## src/rtl/if_fetch_unit.sv

```systemverilog
// Instruction-fetch stage: owns the PC, registers the memory word into IR and hands it to decode over valid/ready.
// Optional perf counters are compiled in with FETCH_PERF_EN; otherwise fetch_cnt/stall_cnt read as zero.
module if_fetch_unit #(
    parameter int                 ADDR_W   = 16,
    parameter int                 INSTR_W  = 32,
    parameter logic [ADDR_W-1:0]  RESET_PC = '0
) (
    input  logic               clk,
    input  logic               rst_f,
    input  logic               stall,
    input  logic               br_taken,
    input  logic [ADDR_W-1:0]  br_addr,
    input  logic               halt_req,
    output logic [ADDR_W-1:0]  im_addr,
    input  logic [INSTR_W-1:0] im_data,
    output logic [INSTR_W-1:0] ir,
    output logic [ADDR_W-1:0]  ir_pc,
    output logic               ir_valid,
    input  logic               ir_ready,
    output logic               halted,
    output logic [15:0]        fetch_cnt,
    output logic [15:0]        stall_cnt
);

    typedef enum logic [1:0] {FETCH, HOLD, HALT} state_t;

    state_t             state_q,    state_d;
    logic [ADDR_W-1:0]  pc_q,       pc_d;
    logic [INSTR_W-1:0] ir_q,       ir_d;
    logic [ADDR_W-1:0]  ir_pc_q,    ir_pc_d;
    logic               ir_valid_q, ir_valid_d;
    logic               halted_q,   halted_d;
    logic               load;
    logic               halting;
    logic               backpressure;

    assign halting      = halt_req || (state_q == HALT);
    assign backpressure = ir_valid_q && !ir_ready;

    always_comb begin
        state_d    = state_q;
        pc_d       = pc_q;
        ir_d       = ir_q;
        ir_pc_d    = ir_pc_q;
        ir_valid_d = ir_valid_q;
        halted_d   = halted_q;
        load       = 1'b0;
        if (halting) begin
            // A pending word may still drain to decode, but nothing new is fetched.
            state_d  = HALT;
            halted_d = 1'b1;
            if (ir_ready) ir_valid_d = 1'b0;
        end else if (br_taken) begin
            state_d    = FETCH;
            pc_d       = br_addr;
            ir_valid_d = 1'b0;
        end else if (stall) begin
            if (ir_ready) ir_valid_d = 1'b0;
            state_d = backpressure ? HOLD : FETCH;
        end else if (backpressure) begin
            state_d = HOLD;
        end else begin
            state_d    = FETCH;
            load       = 1'b1;
            ir_d       = im_data;
            ir_pc_d    = pc_q;
            ir_valid_d = 1'b1;
            pc_d       = pc_q + ADDR_W'(1);
        end
    end

    always_ff @(posedge clk or negedge rst_f) begin
        if (!rst_f) begin
            state_q    <= FETCH;
            pc_q       <= RESET_PC;
            ir_q       <= '0;
            ir_pc_q    <= '0;
            ir_valid_q <= 1'b0;
            halted_q   <= 1'b0;
        end else begin
            state_q    <= state_d;
            pc_q       <= pc_d;
            ir_q       <= ir_d;
            ir_pc_q    <= ir_pc_d;
            ir_valid_q <= ir_valid_d;
            halted_q   <= halted_d;
        end
    end

    assign im_addr  = pc_q;
    assign ir       = ir_q;
    assign ir_pc    = ir_pc_q;
    assign ir_valid = ir_valid_q;
    assign halted   = halted_q;

`ifdef FETCH_PERF_EN
    logic [15:0] fetch_cnt_q, fetch_cnt_d;
    logic [15:0] stall_cnt_q, stall_cnt_d;

    // Both counters saturate rather than wrap so a long run never reads as a short one.
    always_comb begin
        fetch_cnt_d = fetch_cnt_q;
        stall_cnt_d = stall_cnt_q;
        if (load && fetch_cnt_q != 16'hFFFF) fetch_cnt_d = fetch_cnt_q + 16'd1;
        if (!halting && (stall || backpressure) && stall_cnt_q != 16'hFFFF)
            stall_cnt_d = stall_cnt_q + 16'd1;
    end

    always_ff @(posedge clk or negedge rst_f) begin
        if (!rst_f) begin
            fetch_cnt_q <= '0;
            stall_cnt_q <= '0;
        end else begin
            fetch_cnt_q <= fetch_cnt_d;
            stall_cnt_q <= stall_cnt_d;
        end
    end

    assign fetch_cnt = fetch_cnt_q;
    assign stall_cnt = stall_cnt_q;
`else
    assign fetch_cnt = 16'h0000;
    assign stall_cnt = 16'h0000;
`endif

endmodule

```

## config.mk

```make
export PLATFORM = asap7
export DESIGN_NAME = if_fetch_unit
export DESIGN_NICKNAME = d
export VERILOG_FILES = /design/src/rtl/if_fetch_unit.sv
export SDC_FILE = /design/constraint.sdc
export NUM_CORES = 1
export LEC_CHECK = 0
export BUFFER_PORTS_ARGS = -buffer_cell BUFx4_ASAP7_75t_R
export CAP_MARGIN = 20
export CORE_MARGIN = 1
export CORE_UTILIZATION = 55
export CORNER = BC
export DETAILED_ROUTE_END_ITERATION = 10
export PLACE_DENSITY = 0.88
export SLEW_MARGIN = 10
export SYNTH_ARGS = -nofsm -noshare
export SYNTH_HDL_FRONTEND = slang
export SYNTH_SLANG_ARGS = --single-unit
```

## constraint.sdc

```tcl
# times in ps, capacitances in fF
create_clock -name clk -period 400 [get_ports clk]
set_input_delay 40 -clock clk [delete_from_list [all_inputs] [get_ports clk]]
set_output_delay 40 -clock clk [all_outputs]
set_load 2 [all_outputs]
```

# Word level (Yosys, flattened, before mapping)
# Cells that the tools add are included.
# word_totals
reg_bits	68
output_inout_bits	98
word_cells	31
# op_classes
addsub	1
eq_ne	4
mux	11
bitwise_logic	4
n_reduce_logical	5
# op_table
op	n
2-to-1 mux 16 bit	3
adder 16 x 1 -> 16 bit (second input constant)	1
2-to-1 mux 1 bit	7
inequality test 4 bit (second input constant)	1
inverter 1 bit	4
AND reduction 4 bit	1
AND reduction 3 bit	1
== test 2 bit (second input constant)	1
2-to-1 mux 2 bit	1
inequality test 2 x 1 -> 1 bit (second input constant)	1
inequality test 2 bit (second input constant)	1
logical AND 1 bit	1
logical NOT 1 bit	1
logical OR 1 bit	1

# Logic depth before layout (Yosys ltp)
# Gate-level depths: netlist of run 1.
# depth
word_depth	6
ltp_mapped	7
depth_no_buf	6

# Worst setup path after synthesis of run 1
# OpenSTA, ideal clock, no wires.
# synth_timing
path_type	flip-flop to flip-flop
start	register pc_q[0], in the netlist im_addr[0]
end	register pc_q[15], in the netlist im_addr[15]
setup_ps	14.7
t_arrival_ps	185.7
required_ps	385.3
slack_ps	199.6
path_stages_with_launch	6
n_path_buf	0
period_less_slack_ps	200.4
path_cell_list	DFFASRHQNx1 > OR4x2 > NOR2x1 > AND5x1 > AO32x1 > AO22x2
# synth_via
elab_chain_cells	4
# synth_lines
element	line_no	rtl
start, declared	28	logic [ADDR_W-1:0] pc_q, pc_d;
start signal, assigned	82	pc_q <= pc_d;
adder 16 x 1 -> 16 bit	68	pc_d = pc_q + ADDR_W'(1);
2-to-1 mux 16 bit	60	end else if (backpressure) begin
2-to-1 mux 16 bit	57	end else if (stall) begin
2-to-1 mux 16 bit	53	end else if (br_taken) begin
# Every way passes these cells. The select of a mux whose other input is x is not followed.
# A chain may end at the register's enable or synchronous reset.

# Worst setup path after layout of run 1
# layout_timing
start	input br_taken
end	register ir_q[5], in the netlist ir[5]
# layout_via
elab_chain_cells	2
# layout_lines
element	line_no	rtl
start, declared	11	input logic br_taken,
inverter 1 bit (no source line)	n/a	
AND reduction 4 bit (no source line)	n/a	
end signal, assigned	83	ir_q <= ir_d;
end, declared	29	logic [INSTR_W-1:0] ir_q, ir_d;
# Every way passes these cells.

==> results of run 1 <==
layout make-up:
class                      instances  area [um^2]  share of cell area
inverter                          75         3.32              0.0492
multi-input combinational        185         17.6               0.261
clock inverter                     1       0.0875             0.00130
clock buffer                      15         1.84              0.0272
tap                               70         2.04              0.0302
tie                              100         4.37              0.0648
sequential                        68         25.8               0.382
timing repair buffer             122         12.5               0.185
sequential cells by signal, indices dropped and copies added (netlist names):
name and flops:
halted 1, state_q 2, ir_valid 1, ir 32, im_addr 16, ir_pc 16
cells in the mapped netlist:
library cell / count
TIEHIx1: 1
AND2x2: 31
DFFASRHQNx1: 68
OA211x2: 2
NAND2x1: 18
OA21x2: 27
BUFx3: 1
AO21x1: 55
OR3x1: 8
OR4x1: 4
OR2x2: 4
INVx1: 73
AOI22x1: 2
OR4x2: 1
AND3x1: 4
AO32x1: 4
AND5x1: 1
NOR2x1: 6
TIELOx1: 1
AND4x1: 2
OAI21x1: 3
AOI21x1: 4
INVx3: 1
INVx2: 1
AO22x2: 1
OR5x1: 2
BUFx2: 51
AO22x1: 6
per-stage QoR:
step / setup WS, ps / util / cells
floorplan: 200 / - / 480
global placement: 115 / 0.726 / 620
detailed placement: 109 / 0.726 / 620
CTS: 157 / 0.747 / 636
global route: 145 / 0.747 / 636
finish: 150 / 0.747 / 636
cells by family (layout without fill, tap and decap cells):
| family | count (synthesis) | in the layout | share of synthesized area |
|---|---|---|---|
| AND/OR/NAND/NOR | 81 | 81 | 0.144 |
| buffers and inverters | 127 | 213 | 0.141 |
| AO/OA/AOI/OAI | 104 | 104 | 0.204 |
| other | 2 | 100 | 0.00173 |
| flip-flops | 68 | 68 | 0.510 |
per-layer routing:
| layer | vias up | global-route usage | wire (um) |
|---|---|---|---|
| M1 | 1436 | - | - |
| M2 | 2001 | 0.241 | 394 |
| M3 | 357 | 0.176 | 471 |
| M4 | 75 | 0.0378 | 153 |
| M5 | 0 | 0.0373 | 54 |
| M6 | 0 | 0 | 0 |
| M7 | - | 0 | 0 |
worst min path at each step:
stage / to / slack, ps
2_1_floorplan: halted / 23
3_3_place_gp: halted / 37
3_5_place_dp: halted / 38
4_1_cts: state_q[0] / 12
5_1_grt: ir[7] / 8
6_report: ir[4] / 6
power breakdown:
part / internal (W) / total [W] / switching [W]
Clock: 0.000113 / 0.000203 / 0.0000899
Combinational: 0.0000689 / 0.000127 / 0.0000586
Sequential: 0.000195 / 0.000210 / 0.0000157
==> flow_summary.yaml, run 1 <==
run_status:
  status: "completed"
floorplanning:
  std_cell_rows: 35
  die_area_um2: 134
  die_h_um: 11.6
  pin_count: 152
  start_util: 0.560
  core_um2: 90.3
  die_w_um: 11.6
power:
  irDropWorstVdd_mv: 2.12
  power.density_nw_per_um2: 8010
  total_power_w: 0.000541
  leakage_nw: 35.0
placement:
  place_area_um2: 65.6
  dp_hpwl_um: 823
  gp_congestion: 0.537
  io_buffer_count: 119
timing:
  post-route-period-util: 0.624
  whs_ps: 6.36
  rsz0062_at_grt: "false"
  max_freq_mhz: 4010
  slew_viol_final: 0
  tightest_slew_ps: 145
  setup_viol_count_final: 0
  min_period_ps: 250
  final_hold_viol_count: 0
  slew-limit-headroom: 0.546
  timing.setup.tns_ps: 0
  clock_skew_ps: 4.55
grt:
  grt_max_degree: 69
  grt_pass1_vias: 3671
  grt_overflow: 0
  grt_pass1_wl_um: 1740
  groute.usage.overall: 0.0989
worst_setup_path:
  crit_buf_inv: 3
  cpPeakStageDelay_ps: 75
  r2r_end: "ir[5]"
  slowest_stage: "AND3x1"
  worstPathRequired_ps: 431
  worstPathCellList: "BUFx4 > INVx1 > AND3x1 > BUFx3 > AND2x2 > AO21x1"
  cp-start-kind: "primary input"
  crit_path_max_fanout: 27
  reg2reg_from: "ir_valid"
  rrSetupSlack_ps: 159
  worstRegToRegCells: 6
  cp_top_family: "buffers and inverters"
  arrival_ps: 281
  cp-end-kind: "register"
  crit_cells: 6
  crit_type: "in -> reg"
  critPathLaunch: "br_taken"
  endpoint: "ir[5]"
final_layout:
  n_fill_cell: 480
  nets: 615
  area_growth_pct: 33.4
  diodes: 0
  layout_commonest_cell: "BUFx4"
  fin_area_um2: 67.5
  drive_gt1_frac: 0.364
  final_cell_mix: "BUFx4, INVx1, DFFASRHQNx1, TIEHIx1, AO21x1"
clocking:
  cts_setup_buffers: 0
  clockBufferDepth: 2
  root_buffer: "BUFx2"
  h-tree-depth: 3
  clock_sink_count: 68
  path_clk_slew_ps: 24
  tritoncts: "done"
  cts_buffers: 9
  holdBufCountCts: 0
  cts_resized: 0
  clock_latency_ps: 46
drt:
  first_iter_violations: 125
  via_per_inst: 6.08
  dr.pass1.iters: 4
  drtAntennaViolNets: 0
  postRouteWirelength_um: 1070
  vias: 3869
  drc: 0
  wl_per_cell_um: 1.69
flow_run:
  drv_cap: 0
synthesis:
  synthDistinctLibCells: 28
  yosysWarningCount: 1
  synth_seq_cells: 68
  yosysSeqAreaShare: 0.510
  yosys.area.top_type: "DFFASRHQNx1"
  synthCells: 382
  synth_top_area_frac: 0.510
  synthTopCellsByArea: "DFFASRHQNx1, AO21x1, BUFx2, INVx1, OA21x2"
  synth_area_um2: 50.6
  syn_area_per_cell_um2: 0.132
hold_path:
  hold_class: "in -> async"
Note: power is estimated with default switching activity, not from simulation.
==> run 2, diff against run 1 <==
CORE_UTILIZATION = 51   (was 55)
PLACE_DENSITY = 0.83   (was 0.88)
clock period = 245 ps   (was 400 ps; I/O delays follow)
==> run 2 against run 1 <==
The run now ends with negative hold slack unresolved. Worst setup slack got worse by 130 ps. Sequential share of layout area fell by 0.091 points. Via count rose by 0.47%. Die area increased by 6.5%. Critical endpoint is now im_addr[15].
==> flow_summary.yaml, run 2 (synthesis gave the netlist of run 1 again) <==
flow_run:
  drv_cap: 0
power:
  swShare: 0.346
  p_sw_w: 0.000280
  total_power_w: 0.000809
  irDropWorstVdd_mv: 3.47
  leakage_nw: 34.9
  seqPwrFrac: 0.419
  p_comb_frac: 0.270
  clockPowerShare: 0.312
  p_int_w: 0.000529
  power.density_nw_per_um2: 12000
clocking:
  root_buffer: "BUFx2"
  clock_latency_ps: 46
  holdBufCountCts: 3
  h-tree-depth: 3
  clockBufferDepth: 2
  cts_buffers: 9
  cts_setup_buffers: 0
  cts_resized: 0
  tritoncts: "done"
  clock_sink_count: 68
  path_clk_slew_ps: 27
timing:
  min_period_ps: 220
  slew-limit-headroom: 0.526
  post-route-period-util: 0.899
  rsz0062_at_grt: "false"
  setup_slack_ps: 24.8
  whs_ps: -0.295
  max_freq_mhz: 4540
  slew_viol_final: 0
  tightest_slew_ps: 152
  final_hold_viol_count: 4
  clock_skew_ps: 4.69
  setup_viol_count_final: 0
  timing.setup.tns_ps: 0
drt:
  drc: 0
  vias: 3887
  postRouteWirelength_um: 1090
  wl_m3_um: 490
  via_per_inst: 6.02
  dr.pass1.iters: 4
  wl_per_cell_um: 1.69
  wl_m2_um: 361
  first_iter_violations: 66
  m4_length_um: 172
  drtAntennaViolNets: 0
worst_setup_path:
  cp_top_family: "simple AND/OR/NAND/NOR gates"
  worstPathRequired_ps: 278
  slowest_stage: "DFFASRHQNx1"
  crit_path_max_fanout: 9
  worstPathCellList: "OR4x2 > NOR2x1 > AND5x1 > AO32x1 > AO22x2"
  arrival_ps: 253
  cp-end-kind: "register"
  crit_buf_inv: 0
  cp-start-kind: "register"
  rrSetupSlack_ps: 25
  crit_type: "reg -> reg"
  cpPeakStageDelay_ps: 59
floorplanning:
  std_cell_rows: 36
  start_util: 0.527
  die_h_um: 12.0
  core_um2: 96.1
  die_w_um: 12.0
  pin_count: 152
  die_area_um2: 143
final_layout:
  area_growth_pct: 33.7
  post-route-util: 0.704
  layout_commonest_cell: "BUFx4"
  diodes: 0
  drive_gt1_frac: 0.373
  final_cell_mix: "BUFx4, INVx1, DFFASRHQNx1, TIEHIx1, AO21x1"
  largest_reg_flops: 32
  nets: 623
grt:
  grt_overflow: 0
  grt_pass1_vias: 3691
  groute.usage.overall: 0.0935
  grt_pass1_wl_um: 1700
  grt_max_degree: 69
placement:
  io_buffer_count: 119
  pre_cts_ws_ps: 33.3
  gp_congestion: 0.560
  dp_hpwl_um: 830
run_status:
  violations: "negative hold slack"
  status: "finished, violations left"
hold_path:
  hold_class: "in -> async"
run 2: cell count changes in the layout (fill, tap and decap cells not counted), sizes merged:
cell,delta
INV,+4
BUF,+4
run 2: power by group through the flow:
| stage | logic [W] | registers, W | clock network, W |
|---|---|---|---|
| global route | 0.000228 | 0.000340 | 0.000268 |
| floorplan | 0.000123 | 0.000344 | 0 |
| detailed placement | 0.000216 | 0.000347 | 0 |
| finish | 0.000218 | 0.000338 | 0.000252 |
| CTS | 0.000218 | 0.000338 | 0.000256 |
| global placement | 0.000214 | 0.000346 | 0 |
run 2: through the flow:
stage	hold slack [ps]	std cells	area, um^2
3_5_place_dp	39.1	626	66.0
5_1_grt	0.396	646	67.7
6_report	-0.295	646	67.7
3_3_place_gp	37.1	626	66.0
2_1_floorplan	7.60	480	54.9
4_1_cts	1.39	645	67.6
run 2: path summary, 6_finish.rpt:
kind                                  from          end  cells past startpoint
worst max register to register  im_addr[0]  im_addr[15]                      5
max in group asynchronous            rst_f       ir[12]                      2
worst max-delay path            im_addr[0]  im_addr[15]                      5
worst min register to register      halted       halted                      1
worst min-delay path                 rst_f     ir_pc[1]                      2
min in group clk                  halt_req       halted                      3
run 2: routing by layer:
layer  part of all wire  vias to the layer above  GRT usage
M1                    -                     1452          -
M2                 0.33                     2018      0.213
M3                 0.45                      336      0.173
M4                 0.16                       81     0.0443
M5                0.061                        0     0.0351
M6                    0                        0          0
M7                    0                        -          0
run 2: area by class of cell:
type	instances	area (um^2)
Fill cell	551	28.4
Multi-Input combinational cell	185	17.6
Sequential cell	68	25.8
Clock inverter	5	0.423
Inverter	75	3.32
Tap cell	72	2.10
Timing Repair Buffer	130	13.1
Clock buffer	11	0.962
Tie cell	100	4.37
==> run 3, diff against run 2 <==
CORE_MARGIN = 2.5   (was 1)
RECOVER_POWER = 100   (was default)
==> run 3 against run 2 <==
The run now ends clean. Clock skew is 0.72 ps lower. Register-to-register slack hardly changed. Non-clock buffer count stayed put. Core utilization hardly changed. Sequential power hardly changed. Sequential share of layout area hardly changed. Maximum frequency is 0.47% lower. Largest cell class unchanged. Largest power group unchanged. Highest routed layer unchanged.
==> flow_summary.yaml, run 3 (synthesis gave the netlist of run 1 again) <==
run_status:
  status: "completed"
worst_setup_path:
  crit_type: "reg -> reg"
  cp-start-kind: "register"
  worstPathCellList: "OR4x1 > NOR2x1 > AND5x1 > AO32x1 > AO22x2"
  arrival_ps: 253
  cpPeakStageDelay_ps: 58
  rrSetupSlack_ps: 24
  worstPathRequired_ps: 277
  cp_top_family: "simple AND/OR/NAND/NOR gates"
  worstRegToRegCells: 5
  crit_path_max_fanout: 9
  crit_buf_inv: 0
  critPathLaunch: "im_addr[0]"
  reg2reg_from: "im_addr[0]"
  slowest_stage: "DFFASRHQNx1"
  cp-end-kind: "register"
  r2r_end: "im_addr[15]"
timing:
  tightest_slew_ps: 251
  clock_skew_ps: 3.98
  max_freq_mhz: 4520
  post-route-period-util: 0.903
  timing.setup.tns_ps: 0
  slew_viol_final: 0
  setup_viol_count_final: 0
  rsz0062_at_grt: "false"
  min_period_ps: 221
  slew-limit-headroom: 0.216
  final_hold_viol_count: 0
drt:
  wl_per_cell_um: 2.06
  via_per_inst: 6.05
  dr.pass1.iters: 3
  drc: 0
  vias: 3902
  first_iter_violations: 37
  postRouteWirelength_um: 1330
  drtAntennaViolNets: 0
final_layout:
  diodes: 0
  area_growth_pct: 33.8
  nets: 623
  fin_cells: 645
  largest_reg_flops: 32
  final_cell_mix: "BUFx4, INVx1, DFFASRHQNx1, TIEHIx1, AO21x1"
  layout_commonest_cell: "BUFx4"
  drive_gt1_frac: 0.372
floorplanning:
  die_area_um2: 224
  std_cell_rows: 36
  die_h_um: 15.0
  die_w_um: 15.0
  pin_count: 152
  core_um2: 96.1
  start_util: 0.527
power:
  irDropWorstVdd_mv: 4.50
  leakage_nw: 34.8
  power.density_nw_per_um2: 12500
clocking:
  clock_sink_count: 68
  h-tree-depth: 3
  tritoncts: "done"
  cts_buffers: 9
  cts_resized: 0
  clockBufferDepth: 2
  root_buffer: "BUFx2"
  path_clk_slew_ps: 25
  clock_latency_ps: 45
placement:
  gp_congestion: 0.546
  io_buffer_count: 119
  dp_hpwl_um: 1060
  numPlacedInstances: 626
hold_path:
  holdPathEnd: "halted"
  hold_class: "in -> reg"
  whs_path_depth: 3
  hp-start: "halt_req"
grt:
  grt_overflow: 0
  grt_pass1_vias: 3598
  grt_pass1_wl_um: 2020
  groute.usage.overall: 0.0698
  grt_max_degree: 69
flow_run:
  drv_cap: 0
-- run 3: changes by cell type in the layout (fill, tap and decap cells not counted), sizes merged --
| cell | previous run | this run |
|---|---|---|
| BUF | 141 | 143 |
| INV | 80 | 77 |
-- run 3: per-layer routing --
metal  global-route usage  vias to the layer above  wire (um)
M7                      0                        -          0
M6                      0                        0          0
M5                 0.0325                        0        100
M4                 0.0468                       83        210
M3                  0.124                      342        565
M2                  0.143                     2026        449
M1                      -                     1451          -
-- run 3: worst max path at each step --
stage / to / depth (start not counted)
3_5_place_dp: im_addr[15] / 5
6_report: im_addr[15] / 5
5_1_grt: im_addr[15] / 5
4_1_cts: im_addr[15] / 5
2_1_floorplan: im_addr[15] / 5
3_3_place_gp: im_addr[15] / 5
-- run 3: worst reg2reg max path: cells and delay by family (launching register included) --
family	cells	stage delay, ps
compound gates	2	35
flops	1	58
simple gates	3	115
-- run 3: report_power, final --
part           internal (W)  switching (W)  total, W  leakage [nW]
Sequential         0.000318      0.0000205  0.000338          7.26
Combinational      0.000115       0.000104  0.000219          26.3
Clock              0.000141       0.000147  0.000288          1.25
Total              0.000575       0.000272  0.000846          34.8
-- run 3: cell type report --
cell class | instances | area, um^2
fill | 578 | 28.3
clock buffer | 13 | 1.43
clock inverter | 2 | 0.175
sequential | 68 | 25.8
tie | 100 | 4.37
tap | 72 | 2.10
timing repair buffer | 130 | 12.9
inverter | 75 | 3.32
multi-input combinational | 185 | 17.6
-- run 3: metrics by stage --
step / cell area (um^2) / setup WS [ps] / hold WS (ps) / util / power (W)
after global placement: 65.9 / 38.4 / 37.2 / 0.687 / 0.000564
after detailed placement: 65.9 / 35.3 / 37.3 / 0.687 / 0.000566
after floorplan: 54.9 / 44.6 / 7.60 / - / 0.000467
after CTS: 67.7 / 29.2 / 0.310 / 0.705 / 0.000851
after global routing: 67.7 / 17.3 / 2.08 / 0.705 / 0.000877
final: 67.7 / 23.7 / 4.11 / 0.705 / 0.000846
-- run 3: timing repair --
item	in CTS	in global routing
hold buffers	2	2
setup buffers	0	0
setup endpoints to repair	0	0
hold endpoints to repair	2	11
